Note: the PDK is modified. The flow below ran on ASAP7 with modified .lib files, in which the cells' delays, pin capacitances and power were randomly rescaled. The results are therefore not those of the original ASAP7. The other PDK files (.lef, .gds, wire RC) are unchanged.

$ cat config.mk
export PLATFORM = asap7
export DESIGN_NAME = sensor_conditioner_flat
export DESIGN_NICKNAME = d
export VERILOG_FILES = /design/src/rtl/sensor_conditioner_if.sv /design/src/rtl/sensor_conditioner.sv /design/src/flat_wrapper.sv
export SDC_FILE = /design/constraint.sdc
export NUM_CORES = 1
export LEC_CHECK = 0
export ABC_CLOCK_PERIOD_IN_PS = 300
export BC_NLDM_LIB_FILES = /design/modified/asap7sc7p5t_AO_RVT_FF_nldm_211120.lib /design/modified/asap7sc7p5t_INVBUF_RVT_FF_nldm_220122.lib /design/modified/asap7sc7p5t_OA_RVT_FF_nldm_211120.lib /design/modified/asap7sc7p5t_SIMPLE_RVT_FF_nldm_211120.lib /design/modified/asap7sc7p5t_SEQ_RVT_FF_nldm_220123.lib
export BUFFER_PORTS_ARGS = -buffer_cell BUFx2_ASAP7_75t_R
export CAP_MARGIN = 20
export CORE_MARGIN = 1
export CORE_UTILIZATION = 25
export CORNER = BC
export DETAILED_ROUTE_END_ITERATION = 6
export GPL_TIMING_DRIVEN = 1
export PLACE_DENSITY = 0.5
export SYNTH_ARGS = -nofsm -noshare
export SYNTH_HDL_FRONTEND = slang
export SYNTH_SLANG_ARGS = --single-unit
$ cat constraint.sdc
# times in ps, capacitances in fF
create_clock -name clk -period 300 [get_ports clk]
set_clock_uncertainty 15 [all_clocks]
set_input_delay 90 -clock clk [delete_from_list [all_inputs] [get_ports clk]]
set_output_delay 90 -clock clk [all_outputs]
set_load 0.5 [all_outputs]
$ cat src/rtl/sensor_conditioner_if.sv
// Raw sensor pins in, conditioned detection flags out, between the pin
// front end and the state machine that consumes them.
interface sensor_conditioner_if;
  logic light_raw;
  logic sound_raw;
  logic move_raw;
  logic light_detected;
  logic sound_detected;
  logic movement_detected;
  logic event_pulse;

  modport master (
    output light_raw, sound_raw, move_raw,
    input  light_detected, sound_detected, movement_detected, event_pulse
  );

  modport slave (
    input  light_raw, sound_raw, move_raw,
    output light_detected, sound_detected, movement_detected, event_pulse
  );
endinterface

$ cat src/rtl/sensor_conditioner.sv
// Synchronizes, debounces and pulse-stretches the three sensor pins and flags
// each new detection with a one-cycle event pulse. Channel order: light, sound, move.
module sensor_conditioner #(
  parameter int DEBOUNCE         = 16,
  parameter int HOLD             = 64,
  parameter bit LIGHT_ACTIVE_LOW = 1'b0
) (
  input  logic                 clk,
  input  logic                 rst,
  sensor_conditioner_if.slave  bus
);
  localparam int             CW       = $clog2(DEBOUNCE + 1);
  localparam int             HW       = (HOLD > 0) ? $clog2(HOLD + 1) : 1;
  localparam logic [2:0]     POL      = {2'b00, LIGHT_ACTIVE_LOW};
  localparam logic [CW-1:0]  DB_LAST  = CW'(DEBOUNCE - 1);
  localparam logic [HW-1:0]  HOLD_VAL = HW'(HOLD);

  logic [2:0]    raw;
  logic [2:0]    sync_p0, sync_p1, cond_p1;
  logic [2:0]    db_p2;
  logic [CW-1:0] cnt_p2 [3];
  logic [HW-1:0] hold_p3 [2];
  logic [2:0]    det_p3, prev_p4;
  logic          event_p4;

  assign raw = {bus.move_raw, bus.sound_raw, bus.light_raw};

  // Stage p0/p1: two-flop synchronizers; light resets to its inactive pin level
  always_ff @(posedge clk or negedge rst) begin
    if (!rst) begin
      sync_p0 <= POL;
      sync_p1 <= POL;
    end else begin
      sync_p0 <= raw;
      sync_p1 <= sync_p0;
    end
  end

  assign cond_p1 = sync_p1 ^ POL;

  // Stage p2: debounce, value must disagree for DEBOUNCE consecutive samples
  always_ff @(posedge clk or negedge rst) begin
    if (!rst) begin
      db_p2 <= '0;
      for (int i = 0; i < 3; i++) cnt_p2[i] <= '0;
    end else begin
      for (int i = 0; i < 3; i++) begin
        if (cond_p1[i] == db_p2[i]) begin
          cnt_p2[i] <= '0;
        end else if (cnt_p2[i] == DB_LAST) begin
          db_p2[i]  <= cond_p1[i];
          cnt_p2[i] <= '0;
        end else begin
          cnt_p2[i] <= cnt_p2[i] + 1'b1;
        end
      end
    end
  end

  // Stage p3: hold counters stretch sound and movement after the debounced fall
  always_ff @(posedge clk or negedge rst) begin
    if (!rst) begin
      for (int i = 0; i < 2; i++) hold_p3[i] <= '0;
    end else begin
      for (int i = 0; i < 2; i++) begin
        if (db_p2[i+1])
          hold_p3[i] <= HOLD_VAL;
        else if (hold_p3[i] != '0)
          hold_p3[i] <= hold_p3[i] - 1'b1;
      end
    end
  end

  assign det_p3[0] = db_p2[0];
  assign det_p3[1] = db_p2[1] | (hold_p3[0] != '0);
  assign det_p3[2] = db_p2[2] | (hold_p3[1] != '0);

  // Stage p4: rise detection against last cycle's outputs
  always_ff @(posedge clk or negedge rst) begin
    if (!rst) begin
      prev_p4  <= '0;
      event_p4 <= 1'b0;
    end else begin
      prev_p4  <= det_p3;
      event_p4 <= |(det_p3 & ~prev_p4);
    end
  end

  assign bus.light_detected    = det_p3[0];
  assign bus.sound_detected    = det_p3[1];
  assign bus.movement_detected = det_p3[2];
  assign bus.event_pulse       = event_p4;
endmodule

$ cat src/flat_wrapper.sv
// flat-port wrapper written by rule: the top's interface ports become plain ports
module sensor_conditioner_flat 
#(
  parameter int DEBOUNCE         = 16,
  parameter int HOLD             = 64,
  parameter bit LIGHT_ACTIVE_LOW = 1'b0
)
  (clk, rst, bus_light_raw, bus_sound_raw, bus_move_raw, bus_light_detected, bus_sound_detected, bus_movement_detected, bus_event_pulse);
  sensor_conditioner_if bus_i ();
  input  logic clk;
  input  logic rst;
  input wire logic [$bits(bus_i.light_raw)-1:0] bus_light_raw;
  input wire logic [$bits(bus_i.sound_raw)-1:0] bus_sound_raw;
  input wire logic [$bits(bus_i.move_raw)-1:0] bus_move_raw;
  output wire logic [$bits(bus_i.light_detected)-1:0] bus_light_detected;
  output wire logic [$bits(bus_i.sound_detected)-1:0] bus_sound_detected;
  output wire logic [$bits(bus_i.movement_detected)-1:0] bus_movement_detected;
  output wire logic [$bits(bus_i.event_pulse)-1:0] bus_event_pulse;
  assign bus_i.light_raw = bus_light_raw;
  assign bus_i.sound_raw = bus_sound_raw;
  assign bus_i.move_raw = bus_move_raw;
  assign bus_light_detected = bus_i.light_detected;
  assign bus_sound_detected = bus_i.sound_detected;
  assign bus_movement_detected = bus_i.movement_detected;
  assign bus_event_pulse = bus_i.event_pulse;
  sensor_conditioner #(.DEBOUNCE(DEBOUNCE), .HOLD(HOLD), .LIGHT_ACTIVE_LOW(LIGHT_ACTIVE_LOW)) u_core (.clk(clk), .rst(rst), .bus(bus_i));
endmodule
$ cat asap7_excerpts/config.mk
# Excerpt of asap7/config.mk
# A value set with ?= is a default, which the design's own settings replace.
export DONT_USE_CELLS          = *x1p*_ASAP7* *xp*_ASAP7*
export DONT_USE_CELLS          += SDF* ICG*
export MIN_ROUTING_LAYER       ?= M2
export MIN_CLK_ROUTING_LAYER   ?= M4
export MAX_ROUTING_LAYER       ?= M7
$ cat asap7_excerpts/tech.lef
# Excerpt of asap7/lef/asap7_tech_1x_201209.lef
LAYER M2
  TYPE ROUTING ;
  DIRECTION HORIZONTAL ;
  WIDTH 0.018 ;
  PITCH 0.045 0.036 ;
END M2
LAYER M3
  TYPE ROUTING ;
  DIRECTION VERTICAL ;
  PITCH 0.036 ;
  WIDTH 0.018 ;
END M3
LAYER M4
  TYPE ROUTING ;
  DIRECTION HORIZONTAL ;
  PITCH 0.048 ;
  WIDTH 0.024 ;
END M4
LAYER M5
  TYPE ROUTING ;
  DIRECTION VERTICAL ;
  PITCH 0.048 ;
  WIDTH 0.024 ;
END M5
LAYER M6
  TYPE ROUTING ;
  DIRECTION HORIZONTAL ;
  PITCH 0.064 ;
  WIDTH 0.032 ;
END M6
LAYER M7
  TYPE ROUTING ;
  DIRECTION VERTICAL ;
  PITCH 0.064 ;
  WIDTH 0.032 ;
  TYPE ROUTING ;
  DIRECTION VERTICAL ;
END M7
# Excerpt of asap7/lef/asap7sc7p5t_28_R_1x_220121a.lef
SITE asap7sc7p5t
  CLASS CORE ;
  SIZE 0.054 BY 0.270 ;
END asap7sc7p5t
$ cat asap7_excerpts/setRC.tcl
# Excerpt of asap7/setRC.tcl
# kohm/um and fF/um, for estimates until the routed wires are extracted.
set_layer_rc -layer M2 -resistance 4.62311E-02 -capacitance 1.84542E-01
set_layer_rc -layer M3 -resistance 3.63251E-02 -capacitance 1.53955E-01
set_layer_rc -layer M4 -resistance 2.03083E-02 -capacitance 1.89434E-01
set_layer_rc -layer M5 -resistance 1.93005E-02 -capacitance 1.71593E-01
set_layer_rc -layer M6 -resistance 1.18619E-02 -capacitance 1.76146E-01
set_layer_rc -layer M7 -resistance 1.25311E-02 -capacitance 1.47030E-01
set_wire_rc -signal -resistance 3.23151E-02 -capacitance 1.73323E-01
set_wire_rc -clock -resistance 5.13971E-02 -capacitance 1.44549E-01
$ cat asap7_excerpts/modified/cells.lib
/* Modified .lib (not the original ASAP7 values) */
/* Excerpt of the modified library that the flow read. It holds, for a selection of cell families,
   the type with the most instances after synthesis of the first run. Some cells of the worst setup
   path after synthesis of the first run are included. Some of that path's arcs have their delay
   table, with only the index points near the path's slews and loads. Further tables are examples,
   with their first few index points only. All files have the units and conditions of the first.
   Everything else is left out. */
/* /design/modified/asap7sc7p5t_AO_RVT_FF_nldm_211120.lib (modified) */
library (asap7sc7p5t_AO_RVT_FF_nldm_211120) {
  delay_model : table_lookup;
  capacitive_load_unit (1,ff);
  leakage_power_unit : "1pW";
  time_unit : "1ps";
  voltage_unit : "1V";
  nom_voltage : 0.77;
  lu_table_template (delay_template_7x7_x1) {
    variable_1 : input_net_transition;
    variable_2 : total_output_net_capacitance;
  }
  cell (AO21x1_ASAP7_75t_R) {
    area : 0.08748;
    leakage_power () {
      value : 115.641;
    }
    pin (Y) {
      direction : output;
      function : "(A1 * A2) + (B)";
      timing () {
        related_pin : "A1";
        timing_sense : positive_unate;
        timing_type : combinational;
        cell_rise (delay_template_7x7_x1) {
          index_1 ("5, 10");
          index_2 ("0.72, 1.44, 2.88");
          values ( \
            "8.4908, 10.0572, 12.8628", \
            "9.09537, 10.6643, 13.4662" \
          );
        }
      }
    }
    pin (A1) {
      direction : input;
      capacitance : 0.725409;
    }
    pin (A2) {
      direction : input;
      capacitance : 0.741982;
    }
    pin (B) {
      direction : input;
      capacitance : 0.742322;
    }
  }
}
/* /design/modified/asap7sc7p5t_INVBUF_RVT_FF_nldm_220122.lib (modified) */
library (asap7sc7p5t_INVBUF_RVT_FF_nldm_211120) {
  lu_table_template (delay_template_7x7_x1) {
    variable_1 : input_net_transition;
    variable_2 : total_output_net_capacitance;
  }
  cell (BUFx6f_ASAP7_75t_R) {
    area : 0.1458;
    leakage_power () {
      value : 675.809;
    }
    pin (Y) {
      direction : output;
      function : "A";
      timing () {
        related_pin : "A";
        timing_sense : positive_unate;
        timing_type : combinational;
        cell_rise (delay_template_7x7_x1) {
          index_1 ("10, 20");
          index_2 ("2.88, 5.76, 11.52");
          values ( \
            "7.65312, 8.66718, 10.4144", \
            "9.17424, 10.2001, 11.9548" \
          );
        }
      }
    }
    pin (A) {
      direction : input;
      capacitance : 1.35982;
    }
  }
  cell (INVx1_ASAP7_75t_R) {
    area : 0.04374;
    leakage_power () {
      value : 72.0818;
    }
    pin (Y) {
      direction : output;
      function : "!A";
      timing () {
        related_pin : "A";
        timing_sense : negative_unate;
        timing_type : combinational;
        cell_rise (delay_template_7x7_x1) {
          index_1 ("5, 10");
          index_2 ("0.72, 1.44, 2.88");
          values ( \
            "3.24328, 4.47649, 6.89132", \
            "4.16623, 5.52662, 7.93057" \
          );
        }
      }
    }
    pin (A) {
      direction : input;
      capacitance : 0.840971;
    }
  }
}
/* /design/modified/asap7sc7p5t_OA_RVT_FF_nldm_211120.lib (modified) */
library (asap7sc7p5t_OA_RVT_FF_nldm_211120) {
  lu_table_template (delay_template_7x7_x1) {
    variable_1 : input_net_transition;
    variable_2 : total_output_net_capacitance;
  }
  cell (OA21x2_ASAP7_75t_R) {
    area : 0.10206;
    leakage_power () {
      value : 285.327;
    }
    pin (Y) {
      direction : output;
      function : "(A1 * B) + (A2 * B)";
      timing () {
        related_pin : "A1";
        timing_sense : positive_unate;
        timing_type : combinational;
        cell_rise (delay_template_7x7_x1) {
          index_1 ("5, 10, 20");
          index_2 ("1.44, 2.88, 5.76");
          values ( \
            "8.52125, 9.89998, 12.2616", \
            "9.31748, 10.6965, 13.0563", \
            "10.8441, 12.2089, 14.5639" \
          );
        }
      }
    }
    pin (A1) {
      direction : input;
      capacitance : 0.847149;
    }
    pin (A2) {
      direction : input;
      capacitance : 0.888431;
    }
    pin (B) {
      direction : input;
      capacitance : 0.87176;
    }
  }
}
/* /design/modified/asap7sc7p5t_SIMPLE_RVT_FF_nldm_211120.lib (modified) */
library (asap7sc7p5t_SIMPLE_RVT_FF_nldm_250407) {
  lu_table_template (delay_template_7x7) {
    variable_1 : input_net_transition;
    variable_2 : total_output_net_capacitance;
  }
  power_lut_template (power_template_7x7) {
    variable_1 : input_transition_time;
    variable_2 : total_output_net_capacitance;
  }
  cell (AND3x1_ASAP7_75t_R) {
    area : 0.08748;
    cell_leakage_power : 173.457;
    leakage_power () {
      value : 173.457;
    }
    pin (Y) {
      direction : output;
      function : "(A * B * C)";
      internal_power () {
        related_pin : "C";
        rise_power (power_template_7x7) {
          index_1 ("5, 10, 20");
          index_2 ("0.72, 1.44, 2.88");
          values ( \
            "0.398338, 0.409155, 0.422209", \
            "0.386592, 0.397293, 0.410387", \
            "0.375694, 0.382694, 0.394359" \
          );
        }
      }
    }
    pin (A) {
      direction : input;
      capacitance : 0.940784;
    }
    pin (B) {
      direction : input;
      capacitance : 0.881924;
    }
    pin (C) {
      direction : input;
      capacitance : 0.9294;
    }
  }
  cell (AND4x1_ASAP7_75t_R) {
    area : 0.10206;
    pin (Y) {
      direction : output;
      function : "(A * B * C * D)";
      timing () {
        related_pin : "B";
        timing_sense : positive_unate;
        timing_type : combinational;
        cell_rise (delay_template_7x7) {
          index_1 ("20, 40, 80");
          index_2 ("0.72, 1.44");
          values ( \
            "22.5203, 25.3136", \
            "25.5295, 28.4032", \
            "30.0307, 32.9677" \
          );
        }
      }
    }
    pin (A) {
      direction : input;
      capacitance : 0.94693;
    }
    pin (B) {
      direction : input;
      capacitance : 0.883957;
    }
    pin (C) {
      direction : input;
      capacitance : 0.88144;
    }
    pin (D) {
      direction : input;
      capacitance : 0.907281;
    }
  }
  cell (NAND2x1_ASAP7_75t_R) {
    area : 0.08748;
    cell_leakage_power : 127.79;
    leakage_power () {
      value : 127.79;
    }
    pin (Y) {
      direction : output;
      function : "(!A) + (!B)";
      internal_power () {
        related_pin : "B";
        rise_power (power_template_7x7) {
          index_1 ("5, 10");
          index_2 ("0.72, 1.44");
          values ( \
            "0.243452, 0.266172", \
            "0.222043, 0.241755" \
          );
        }
      }
    }
    pin (A) {
      direction : input;
      capacitance : 1.56452;
    }
    pin (B) {
      direction : input;
      capacitance : 1.5668;
    }
  }
  cell (NAND2x2_ASAP7_75t_R) {
    area : 0.1458;
    pin (Y) {
      direction : output;
      function : "(!A) + (!B)";
      timing () {
        related_pin : "A";
        timing_sense : negative_unate;
        timing_type : combinational;
        cell_fall (delay_template_7x7) {
          index_1 ("5, 10");
          index_2 ("1.44, 2.88");
          values ( \
            "4.85311, 6.15505", \
            "5.56595, 7.0152" \
          );
        }
      }
    }
    pin (A) {
      direction : input;
      capacitance : 3.04368;
    }
    pin (B) {
      direction : input;
      capacitance : 3.22155;
    }
  }
  cell (NOR2x1_ASAP7_75t_R) {
    area : 0.08748;
    cell_leakage_power : 112.847;
    leakage_power () {
      value : 112.847;
    }
    pin (Y) {
      direction : output;
      function : "(!A * !B)";
      timing () {
        related_pin : "A";
        timing_sense : negative_unate;
        timing_type : combinational;
        cell_rise (delay_template_7x7) {
          index_1 ("5, 10");
          index_2 ("0.72, 1.44, 2.88");
          values ( \
            "5.97205, 7.63477, 10.8868", \
            "7.04476, 8.76055, 12.0289" \
          );
        }
      }
    }
    pin (A) {
      direction : input;
      capacitance : 1.49253;
    }
    pin (B) {
      direction : input;
      capacitance : 1.51274;
    }
  }
  cell (OR4x1_ASAP7_75t_R) {
    area : 0.10206;
    cell_leakage_power : 118.825;
    leakage_power () {
      value : 118.825;
    }
    pin (Y) {
      direction : output;
      function : "(A) + (B) + (C) + (D)";
      timing () {
        related_pin : "A";
        timing_sense : positive_unate;
        timing_type : combinational;
        cell_rise (delay_template_7x7) {
          index_1 ("5, 10, 20");
          index_2 ("0.72, 1.44");
          values ( \
            "8.35735, 10.0829", \
            "9.55147, 11.2791", \
            "11.1975, 12.9596" \
          );
        }
      }
    }
    pin (A) {
      direction : input;
      capacitance : 0.735762;
    }
    pin (B) {
      direction : input;
      capacitance : 0.687282;
    }
    pin (C) {
      direction : input;
      capacitance : 0.685814;
    }
    pin (D) {
      direction : input;
      capacitance : 0.706096;
    }
  }
  cell (TIEHIx1_ASAP7_75t_R) {
    area : 0.04374;
    cell_leakage_power : 2.35238;
    leakage_power () {
      value : 2.35238;
    }
    pin (H) {
      direction : output;
      function : "1";
    }
  }
  cell (XOR2x2_ASAP7_75t_R) {
    area : 0.16038;
    cell_leakage_power : 208.19;
    leakage_power () {
      value : 208.19;
    }
    pin (Y) {
      direction : output;
      function : "(A * !B) + (!A * B)";
      timing () {
        related_pin : "A";
        timing_sense : non_unate;
        timing_type : combinational;
        cell_rise (delay_template_7x7) {
          index_1 ("5, 10, 20");
          index_2 ("1.44, 2.88");
          values ( \
            "17.6032, 19.5733", \
            "18.7214, 20.6946", \
            "20.666, 22.6409" \
          );
        }
      }
    }
    pin (A) {
      direction : input;
      capacitance : 1.36428;
    }
    pin (B) {
      direction : input;
      capacitance : 1.48198;
    }
  }
}
/* /design/modified/asap7sc7p5t_SEQ_RVT_FF_nldm_220123.lib (modified) */
library (asap7sc7p5t_SEQ_RVT_FF_nldm_220123) {
  lu_table_template (delay_template_7x7) {
    variable_1 : input_net_transition;
    variable_2 : total_output_net_capacitance;
  }
  power_lut_template (passive_power_template_7x1) {
    variable_1 : input_transition_time;
  }
  cell (DFFASRHQNx1_ASAP7_75t_R) {
    area : 0.37908;
    leakage_power () {
      value : 392.782;
    }
    pin (QN) {
      direction : output;
      function : "IQN";
      timing () {
        related_pin : "CLK";
        timing_sense : non_unate;
        timing_type : rising_edge;
        cell_rise (delay_template_7x7) {
          index_1 ("5, 10, 20");
          index_2 ("2.88, 5.76");
          values ( \
            "42.601, 51.5047", \
            "44.0067, 52.9086", \
            "46.4978, 55.4025" \
          );
        }
      }
    }
    pin (CLK) {
      direction : input;
      capacitance : 0.608814;
      internal_power () {
        when : "(!D * !RESETN * !SETN * !QN)";
        rise_power (passive_power_template_7x1) {
          index_1 ("5, 10, 20");
          values ( \
            "0.47499, 0.468117, 0.46146" \
          );
        }
      }
    }
    pin (D) {
      direction : input;
      capacitance : 0.754349;
    }
    pin (RESETN) {
      direction : input;
      capacitance : 0.97152;
    }
    pin (SETN) {
      direction : input;
      capacitance : 1.409;
    }
    ff (IQN,IQNN) {
      clear : "!SETN";
      clocked_on : "CLK";
      next_state : "!D";
      preset : "!RESETN";
    }
  }
}
# results with the modified .lib
== After elaboration in Yosys (flattened, before gate mapping) ==
Cells that the tools add are included.
Cells by class
  shift operators: 0
  muxes and demuxes: 10
  $add $sub $neg: 5
  reduce and logical (&&, ||, !) cells: 8
  bitwise logic cells: 7
  div/mod/pow operators: 0
  $lt $le $gt $ge: 0
  $mul: 0
  equal/unequal tests: 6
Operator list (number)
  $mux W5: 6
  $mux W7: 4
  $add A5 B1 Y5 const B: 3
  $eq A5 B4 Y1 const B: 3
  $reduce_bool A7 Y1: 2
  $sub A7 B1 Y7 const B: 2
  $reduce_and A2 Y1: 3
  $reduce_bool A2 Y1: 2
  $and A3 B3 Y3: 1
  $eq A1 B1 Y1: 3
  $not A1 Y1: 3
  $not A3 Y3: 1
  $reduce_or A3 Y1: 1
  $or A1 B1 Y1: 2
Word-level totals
  RAM bits: 0
  output and inout bits: 4
  memories kept: 0
  latch bits: 0
  input bits: 5
  word-level logic and storage cells: 48
  register bits: 42
  ROM bits: 0

== Longest topological paths before layout ==
Gate-level depths: netlist of the first run.
  word-level depth: 4
  depth in mapped cells: 5
  gate-level depth less buffers: 3

== Worst setup path after synthesis of the first run ==
OpenSTA, ideal clock, no wires.
  path kind: register -> output
  start point: register u_core.hold_p3[9] (netlist bit)
  end point: output port bus_sound_detected
  arrival time: 94.5 ps
  required time: 195.0 ps
  path buffers: 1
  stages on the path, launching flop included: 4
  path slack: 100.5 ps
  path through: DFFASRHQNx1 > AND4x1 > BUFx6f > NAND2x2
Between the ends
  cells in the longest elaborated chain, start to end: 2
RTL lines
  start, declared: line sensor_conditioner.sv:22  | logic [HW-1:0] hold_p3 [2];
  start signal, assigned by index: line sensor_conditioner.sv:69  | hold_p3[i] <= hold_p3[i] - 1'b1;
  $reduce_bool A7 Y1: line sensor_conditioner.sv:75  | assign det_p3[1] = db_p2[1] | (hold_p3[0] != '0);
  $or A1 B1 Y1: line sensor_conditioner.sv:75
  end, declared: line flat_wrapper.sv:16  | output wire logic [$bits(bus_i.sound_detected)-1:0] bus_sound_detected;
Every way passes these cells.

== Final worst setup path of the first run ==
  start point: register u_core.hold_p3[8] (netlist bit)
  end point: output port bus_sound_detected
The elaborated chain is that of the path after synthesis.

== Cells and area after synthesis of the first run, for the excerpt's cell types ==
Instances and area
  DFFASRHQNx1: number 42, area of all instances 15.921 µm²
  INVx1: number 18, area of all instances 0.787 µm²
  AND3x1: number 16, area of all instances 1.400 µm²
  NAND2x1: number 12, area of all instances 1.050 µm²
  OA21x2: number 7, area of all instances 0.714 µm²
  AO21x1: number 7, area of all instances 0.612 µm²
  NOR2x1: number 7, area of all instances 0.612 µm²
  XOR2x2: number 6, area of all instances 0.962 µm²
  BUFx6f: number 3, area of all instances 0.437 µm²
  AND4x1: number 3, area of all instances 0.306 µm²
  OR4x1: number 3, area of all instances 0.306 µm²
  NAND2x2: number 2, area of all instances 0.292 µm²
  TIEHIx1: number 1, area of all instances 0.044 µm²
  types not in the excerpt (17): number 39, area of all instances 4.709 µm²
  total: number 166, area of all instances 28.154 µm²

== Cell delays on the worst setup path before layout of the first run ==
OpenSTA, ideal clock, no wires.
Launch
  path kind: register -> output
  clock arrival at the launching flip-flop: 0.0 ps
Arc by arc
  DFFASRHQNx1: arc CLK->QN, edge in and out rise->rise, input slew 0.0 ps, fanout 5, load capacitance 5.67 fF, arc delay 49.8 ps
  AND4x1: arc B->Y, edge in and out rise->rise, input slew 39.8 ps, fanout 1, load capacitance 1.36 fF, arc delay 28.1 ps
  BUFx6f: arc A->Y, edge in and out rise->rise, input slew 14.5 ps, fanout 8, load capacitance 10.43 fF, arc delay 10.8 ps
  NAND2x2: arc A->Y, edge in and out rise->fall, input slew 8.4 ps, fanout 3, load capacitance 2.01 fF, arc delay 5.9 ps
End of the path
  arrival time: 94.5 ps
  required time: 195.0 ps
  path slack: 100.5 ps

# results with the modified .lib
==> results.md, run 1 <==
* Diode count at 0
* Antenna viol nets, final at 0
* Critical path required time at ~200 ps
* Final Hold Viols at 0
* Worst Setup Start Kind: flip-flop
* Routed vias at approximately 1600
* Residual DRC at 0
* Crit path kind: flip-flop to output pin
* Top Ports at 9
* Min-delay worst type: flip-flop to flip-flop
* Post-synth top flop: DFFASRHQNx1
* Placed cell areas at around 32 um^2
* Yosys warns at 1
* Final setup fails at 0
* Post-DR vias/cell at 5.32
* RSZ-0062 raised after global routing: no
* DRT Wirelength at roughly 380 um
* R2r setup slk at 123 ps
* GRT Resource Usage Total at roughly 3%
* Drt wl/cell at roughly 1.3 um
* Arrival @ worst endpoint at 163 ps
* Post-CTS Setup Bufs at 0
* M2 usage at about 7%
* # Max-Cap Violations at 0
* CTS hold repair buffers at 0
* Worst skew pair latency at around 25 ps
* Die Ht at 12.6 um
* Grt ovf at 0
* Layout area overhead at 16.3%
* GPL Wtd Cong at 0.483
* VDD IR max at between 5000 and 6000 uV
* Avg Cell Area, Syn at approximately 0.17 um^2
* Synthesized flop and latch total at 42
* Final design utilization at 29.4%
* Worst-Margin Slew at around 110 ps
* IO Port Bufs at 8
* CTS tree: built
* Post-Synthesis Cells at 166
* Clk root buf: BUFx2
* Clock transition at path regs at ~19 ps
* Crit path max fanout at 8
* Status: completed
* Post-route design area at roughly 33 um^2
* Full die area at around 160 um^2
* Final setup TNS at 0 ps
* Final max-slew violation count at 0
* Vias in the first global route at 1400
* GR Util M4 at between 1 and 1.5%
* Initial Utilization at between 20% and 30%
* Core area at 111 um^2
* Nets at between 200 and 250
* Row cnt at 39
* Layout cell share with drive strength beyond 1 at 23.5%
* M3 Use GR at approximately 6%
* CTS Sinks at 42
* Largest net degree at the start of global routing at 43
* First-pass GRT wire length at approximately 640 um
* Fmax at ~3.7 GHz
* CTS Buf Count at 5
* Gr busiest metal: M2
* Post-cts resize count at 0
* Filler cells at just over 500
* PwrDens at 22800 mW/mm^2
* Total chip power at roughly 0.75 mW
* Cell variety after synth at 30
* Clock Tree Buf Depth at 2
* Initial DRC Count at 45
* P_leak at 29.3 nW
* Fraction of registers with async set/reset at 100%
* Width of the die at around 13 um
* Post-layout min period at approximately 270 ps
* Synthesized cell area at 28.2 um^2
* Register area share after synthesis at between 50% and 60%
* Final HPWL DP at 266 um
* Critical Path End Type: output pin
* Final period util at approximately nine tenths
* Slew HR at about two thirds
* DR pass1 iterations at 2
* # H-tree levels at 2
## critical path, stage by stage, from the launching register on
cell and delay, ps:
DFFASRHQNx1 61, AND4x1 57, NAND2x2 11, BUFx2 9
## synthesized netlist by cell type, drive strengths merged (3+ instances only)
cell type	n	share of area, %
OR3	3	0.93
AND3	17	5.3
DFFASRHQN	42	57
AND2	9	2.8
NAND2	14	4.8
AND4	4	1.5
OAI21	4	1.7
AO21	7	2.2
OR4	3	1.1
XOR2	6	3.4
INV	18	2.8
NOR2	7	2.2
AOI21	5	2.1
OA21	7	2.5
BUF	8	3.1
## per-stage QoR
stage | cells | setup WS [ps] | hold slack [ps]
4_1_cts | 295 | 31.6 | 12.4
5_1_grt | 295 | 26.6 | 13.3
2_1_floorplan | 207 | 100 | 12.2
6_report | 295 | 32.0 | 12.3
3_5_place_dp | 287 | 61.0 | 12.6
3_3_place_gp | 287 | 62.2 | 12.9
## worst paths after layout
kind / start / to / depth (start not counted)
max in group asynchronous: rst / u_core.hold_p3[4]$_DFFE_PN0P_ / 1
worst min register to register: u_core.sync_p0[2]$_DFF_PN0_ / u_core.cond_p1[2]$_DFF_PN0_ / 1
worst min-delay path: u_core.sync_p0[2]$_DFF_PN0_ / u_core.cond_p1[2]$_DFF_PN0_ / 1
worst max register to register: u_core.hold_p3[0]$_DFFE_PN0P_ / u_core.hold_p3[5]$_DFFE_PN0P_ / 3
worst max-delay path: u_core.hold_p3[8]$_DFFE_PN0P_ / bus_sound_detected / 3
min in group asynchronous: rst / u_core.hold_p3[11]$_DFFE_PN0P_ / 1
## kinds of logic after synthesis
group | synth area share [%]
compound gates | 12.4
simple gates | 21.0
other cells | 0.155
xor+xnor | 4.04
buf+inv | 5.90
flops | 56.6
## power by group
part	leakage, nW	switching, mW	internal (mW)
Combinational	18.8	0.118	0.126
Clock	1.06	0.0767	0.0608
Sequential	9.47	0.0643	0.300
Total	29.3	0.259	0.487
## cell type report
type                            count  area [um^2]  share of cell area (%)
Multi-Input combinational cell     97         10.5                    32.1
Clock buffer                        7        0.583                    1.78
Inverter                           18        0.787                    2.40
Tie cell                           42         1.84                    5.61
Sequential cell                    42         15.9                    48.6
Clock inverter                      1       0.0583                   0.178
Tap cell                           78         2.27                    6.95
Timing Repair Buffer               10        0.758                    2.32
## sequential cells by signal (all words and copies together), names as in the netlist
register	cells
u_core.sync_p0	3
u_core.cnt_p2	15
u_core.db_p2	3
u_core.hold_p3	14
u_core.bus.event_pulse	1
u_core.cond_p1	3
u_core.prev_p4	3
## per-layer routing
layer,wire length (um),up-vias
M7,0,-
M2,164,910
M1,-,606
M4,20,10
M3,187,44
M6,0,0
M5,6,0
## layout by cell type (no fill, tap or decap), types with 2 or more instances in the layout
cell / Yosys / final
AND2x2: 9 / 9
OA21x2: 7 / 7
OR3x1: 3 / 3
BUFx2: 2 / 13
AND4x1: 3 / 3
OA211x2: 2 / 2
INVx1: 18 / 18
TIEHIx1: 1 / 42
XOR2x2: 6 / 6
AND3x1: 16 / 16
AND5x2: 2 / 2
AOI21x1: 5 / 5
OR4x1: 3 / 3
AOI211x1: 2 / 2
NOR2x1: 7 / 7
DFFASRHQNx1: 42 / 42
AO21x1: 7 / 7
NAND2x2: 2 / 2
NAND2x1: 12 / 12
BUFx3: 2 / 2
OAI21x1: 4 / 4
Note: power is estimated with default switching activity, not from simulation.
==> inputs of run 2 (changes only) <==
--- a/config.mk
+++ b/config.mk
@@ -9,12 +9,15 @@
 export BC_NLDM_LIB_FILES = /design/modified/asap7sc7p5t_AO_RVT_FF_nldm_211120.lib /design/modified/asap7sc7p5t_INVBUF_RVT_FF_nldm_220122.lib /design/modified/asap7sc7p5t_OA_RVT_FF_nldm_211120.lib /design/modified/asap7sc7p5t_SIMPLE_RVT_FF_nldm_211120.lib /design/modified/asap7sc7p5t_SEQ_RVT_FF_nldm_220123.lib
 export BUFFER_PORTS_ARGS = -buffer_cell BUFx2_ASAP7_75t_R
 export CAP_MARGIN = 20
+export CELL_PAD_IN_SITES_DETAIL_PLACEMENT = 0
+export CELL_PAD_IN_SITES_GLOBAL_PLACEMENT = 1
 export CORE_MARGIN = 1
 export CORE_UTILIZATION = 25
 export CORNER = BC
 export DETAILED_ROUTE_END_ITERATION = 6
 export GPL_TIMING_DRIVEN = 1
-export PLACE_DENSITY = 0.5
+export PLACE_DENSITY = 0.56
+export REMOVE_ABC_BUFFERS = 1
 export SYNTH_ARGS = -nofsm -noshare
 export SYNTH_HDL_FRONTEND = slang
 export SYNTH_SLANG_ARGS = --single-unit
# results with the modified .lib
==> results.md, run 2 (synthesis results as in run 1) <==
* Final max-slew violation count at 0
* Post-layout min period at about 270 ps
* GPL Wtd Cong at just over 0.5
* Worst Setup Start Kind: flip-flop
* Hold depth at 1
* M3 Wirelength at slightly below 200 um
* Die Ht at approximately 13 um
* Row cnt at 39
* Max FFs per register at 15
* Initial DRC Count at 47
* CTS tree: built
* P_leak at a little under 30 nW
* DR pass1 iterations at 3
* Final setup TNS at 0 ps
* Most frequent cells in the layout: DFFASRHQNx1 (42), TIEHIx1 (42), INVx1 (18), AND3x1 (16), BUFx2 (13)
* Routed vias at ~1600
* Nets at about 220
* Worst-Margin Slew at about 110 ps
* CTS Sinks at 42
* R2r worst-path depth at 3
* Largest registers: u_core.cnt_p2: 15 flops, u_core.hold_p3: 14 flops
* # Max-Cap Violations at 0
* CTS hold repair buffers at 0
* Drt wl/cell at 1.39 um
* Worst hold endpoint: u_core.cond_p1[1]$_DFF_PN0_
* Crit path kind: flip-flop to output pin
* First-pass GRT wire length at 715 um
* Largest net degree at the start of global routing at between 40 and 50
* Slew HR at about two thirds
* Post-cts resize count at 0
* Arrival @ worst endpoint at around 160 ps
* Core area at about 110 um^2
* Worst Setup Slack, final at around 30 ps
* Vias in the first global route at between 1500 and 2000
* Residual DRC at 0
* Full die area at between 150 and 200 um^2
* DRT Wirelength at ~400 um
* M2 wire length at ~180 um
* Critical R2R Capture: u_core.hold_p3[5]$_DFFE_PN0P_
* Top Ports at 9
* Critical path required time at between 150 and 200 ps
* Final setup fails at 0
* Critical Path End Type: output pin
* R2r setup slk at 124 ps
* Status: completed
* Fin cells at 295
* M4 wire length at 26 um
* IO Port Bufs at 8
* CTS Buf Count at 5
* Post-Place Cells at 287
* Top routing layer in use: M5
* Launching point of the worst reg2reg path: u_core.hold_p3[0]$_DFFE_PN0P_
* RSZ-0062 raised after global routing: no
* VDD IR max at 6640 uV
* Placed cell areas at roughly 32 um^2
* Clock Tree Buf Depth at 2
* Width of the die at between 10 and 15 um
* Most flop-heavy register: u_core.cnt_p2
* Pre-CTS setup slack at between 50 and 60 ps
* # H-tree levels at 2
* Final HPWL DP at 277 um
* Hold_ws at ~12 ps
* Crit path max fanout at 8
* Clock transition at path regs at between 15 and 20 ps
* Post-route design area at about 33 um^2
* Post-DR vias/cell at roughly 5.5
* Final Hold Viols at 0
* Layout area overhead at 16.3%
* Grt ovf at 0
* Diode count at 0
* Post-CTS Setup Bufs at 0
* Worst skew pair latency at approximately 25 ps
* Fmax at approximately 3.7 GHz
* Antenna viol nets, final at 0
* Min-delay worst type: flip-flop to flip-flop
* PwrDens at ~23000 mW/mm^2
* Layout cell share with drive strength beyond 1 at 23.5%
* GRT Resource Usage Total at about 3.5%
* Clk root buf: BUFx2
* Hold path startpoint: u_core.sync_p0[1]$_DFF_PN0_
* Initial Utilization at about a quarter
* Final period util at ~90%
## run 2: cell counts in the layout (fill, tap and decap cells not counted)
Identical to the previous run, type by type.
## run 2: how the worst max path moves through the flow
stage	slack, ps	end	from	cells past startpoint
2_1_floorplan	76	bus_sound_detected	u_core.hold_p3[8]$_DFFE_PN0P_	2
3_3_place_gp	61	bus_sound_detected	u_core.hold_p3[8]$_DFFE_PN0P_	3
3_5_place_dp	60	bus_sound_detected	u_core.hold_p3[8]$_DFFE_PN0P_	3
4_1_cts	30	bus_sound_detected	u_core.hold_p3[8]$_DFFE_PN0P_	3
5_1_grt	23	bus_sound_detected	u_core.hold_p3[8]$_DFFE_PN0P_	3
6_report	30	bus_sound_detected	u_core.hold_p3[8]$_DFFE_PN0P_	3
## run 2: report_power, final
part	switching, mW	total, mW	internal, mW
Combinational	0.118	0.244	0.126
Clock	0.0775	0.138	0.0608
Sequential	0.0647	0.364	0.300
## run 2: metrics by stage
| step | util, % | total power, mW |
|---|---|---|
| floorplan | - | 0.583 |
| global placement | 28.8 | 0.616 |
| detailed placement | 28.8 | 0.616 |
| CTS | 29.4 | 0.752 |
| global route | 29.4 | 0.771 |
| finish | 29.4 | 0.747 |
## run 2: final cells by class
cell class	instances	area [um^2]
fill	528	78.7
sequential	42	15.9
multi-input combinational	97	10.5
tap	78	2.27
tie	42	1.84
inverter	18	0.787
timing repair buffer	10	0.758
clock buffer	7	0.583
clock inverter	1	0.0583
## run 2: layer usage
layer / vias to the layer above / global-route usage, %
M1: 606 / -
M2: 946 / 8.13
M3: 49 / 6.31
M4: 10 / 1.58
M5: 0 / 1.17
M6: 0 / 0
M7: - / 0
## run 2: worst max-delay path, stage by stage (launching register included)
cell,delay (ps)
DFFASRHQNx1,61
AND4x1,58
NAND2x2,10
BUFx2,9
==> inputs of run 3 (changes only) <==
--- a/config.mk
+++ b/config.mk
@@ -12,11 +12,12 @@
 export CELL_PAD_IN_SITES_DETAIL_PLACEMENT = 0
 export CELL_PAD_IN_SITES_GLOBAL_PLACEMENT = 1
 export CORE_MARGIN = 1
-export CORE_UTILIZATION = 25
+export CORE_UTILIZATION = 55
 export CORNER = BC
+export CTS_CLUSTER_SIZE = 12
 export DETAILED_ROUTE_END_ITERATION = 6
 export GPL_TIMING_DRIVEN = 1
-export PLACE_DENSITY = 0.56
+export PLACE_DENSITY = 0.95
 export REMOVE_ABC_BUFFERS = 1
 export SYNTH_ARGS = -nofsm -noshare
 export SYNTH_HDL_FRONTEND = slang
# results with the modified .lib
==> results.md, run 3 (synthesis results as in run 1) <==
* CTS tree: built
* VDD IR max at around 4000 uV
* Layout area overhead at 13.9%
* Layout cell share with drive strength beyond 1 at 23.5%
* PwrDens at around 24000 mW/mm^2
* Nets at 221
* Residual DRC at 0
* CTS Sinks at 42
* Post-Place Cells at about 260
* Post-DR vias/cell at around 6.0
* Crit-path cells: AND4x1 > NAND2x2 > BUFx2
* NetSw at ~0.26 mW
* Crit path max fanout at 8
* Full die area at 83.8 um^2
* Post-layout min period at roughly 270 ps
* Diode count at 0
* Final max-slew violation count at 0
* Final Hold Viols at 0
* Routed vias at ~1600
* Post-route design area at between 30 and 40 um^2
* Fmax at 3.71 GHz
* GPL Wtd Cong at 0.522
* Initial DRC Count at 22
* Final HPWL DP at around 260 um
* Top Ports at 9
* Final design utilization at 64.1%
* Clock Tree Buf Depth at 2
* First-pass GRT wire length at around 640 um
* Worst-Margin Slew at between 100 and 150 ps
* Grt ovf at 0
* RSZ-0062 raised after global routing: no
* Largest registers: u_core.cnt_p2: 15 flops, u_core.hold_p3: 14 flops
* DRT Wirelength at between 300 and 400 um
* M3 Wirelength at 182 um
* Post-cts resize count at 0
* Largest net degree at the start of global routing at 43
* Part of the power in registers at 48.4%
* GRT Resource Usage Total at 5.83%
* # Max-Cap Violations at 0
* Pre-CTS setup slack at slightly above 60 ps
* Drt wl/cell at ~1.3 um
* Antenna viol nets, final at 0
* Worst Setup Slack, final at slightly above 30 ps
* Net Sw Frac at 34.0%
* CP max stage delay at between 60 and 70 ps
* CTS Buf Count at 5
* Worst Setup Start Kind: flip-flop
* M3 Use GR at a little under an eighth
* P_leak at about 30 nW
* Combinational power share at approximately 32%
* Initial Utilization at a little under three fifths
* Clock transition at path regs at around 18 ps
* GR Util M4 at 1.77%
* Most frequent cells in the layout: DFFASRHQNx1 (42), TIEHIx1 (42), INVx1 (18), AND3x1 (16), BUFx2 (13)
* Crit path kind: flip-flop to output pin
* Final period util at 89.8%
* Power share of the clock group at roughly a fifth
* Hold depth at 1
* Critical-path top delay cell: DFFASRHQNx1
* Worst skew pair latency at 24 ps
* Cell family with most CP delay: simple AND/OR/NAND/NOR gates
* Critical Path End Type: output pin
* Core area at 50.0 um^2
* M2 usage at roughly 14%
* Slew HR at between 60% and 70%
* Pint at 0.499 mW
* CTS hold repair buffers at 0
* R2r worst-path depth at 3
* Placed cell areas at approximately 31 um^2
* Width of the die at roughly 9.2 um
* Fin cells at 269
* # H-tree levels at 2
* CP bufs+invs at 1
* Crit. path cell count at 3
* M2 wire length at between 100 and 150 um
* Max FFs per register at 15
* Row cnt at 26
* Hold_ws at 12.6 ps
* Min-delay worst type: flip-flop to flip-flop
* Total chip power at approximately 0.76 mW
* M4 wire length at between 30 and 40 um
* Final setup TNS at 0 ps
* Die Ht at ~9 um
* Gr busiest metal: M2
* IO Port Bufs at 8
* DR pass1 iterations at 4
* Arrival @ worst endpoint at 164 ps
* Post-CTS Setup Bufs at 0
* Critical path required time at between 150 and 200 ps
* Clk root buf: BUFx2
* Most flop-heavy register: u_core.cnt_p2
* Final setup fails at 0
* Vias in the first global route at about 1500
* Status: completed
-- run 3: cell count changes in the layout (fill, tap and decap cells not counted), sizes merged --
cell  previous run  this run
INV             19        18
BUF             17        18
-- run 3: power groups by stage --
stage / Sequential [mW] / Combinational (mW) / Clock, mW
final: 0.365 / 0.244 / 0.146
after global routing: 0.368 / 0.254 / 0.154
after CTS: 0.365 / 0.244 / 0.148
after detailed placement: 0.372 / 0.243 / 0
after global placement: 0.369 / 0.242 / 0
after floorplan: 0.366 / 0.217 / 0
-- run 3: layout make-up --
type | count | area (um^2)
repair buffers | 10 | 0.758
flip-flops and latches | 42 | 15.9
inverters | 18 | 0.787
well taps | 52 | 1.52
clock buffers | 8 | 0.714
multi-input cells | 97 | 10.5
tie cells | 42 | 1.84
fillers | 272 | 18.0
-- run 3: worst paths after layout --
check	start	end	slack (ps)
min reg2reg	u_core.sync_p0[0]$_DFF_PN0_	u_core.cond_p1[0]$_DFF_PN0_	13
max reg2reg	u_core.hold_p3[0]$_DFFE_PN0P_	u_core.hold_p3[5]$_DFFE_PN0P_	125
max in group asynchronous	rst	u_core.cnt_p2[14]$_DFF_PN0_	184
min in group asynchronous	rst	u_core.cnt_p2[2]$_DFF_PN0_	55
min	u_core.sync_p0[0]$_DFF_PN0_	u_core.cond_p1[0]$_DFF_PN0_	13
max	u_core.hold_p3[8]$_DFFE_PN0P_	bus_sound_detected	31
-- run 3: metal layers --
| layer | vias to the layer above | part of all wire [%] |
|---|---|---|
| M5 | 0 | 1.4 |
| M7 | - | 0 |
| M6 | 0 | 0 |
| M3 | 89 | 50 |
| M4 | 6 | 9.4 |
| M1 | 608 | - |
| M2 | 900 | 39 |
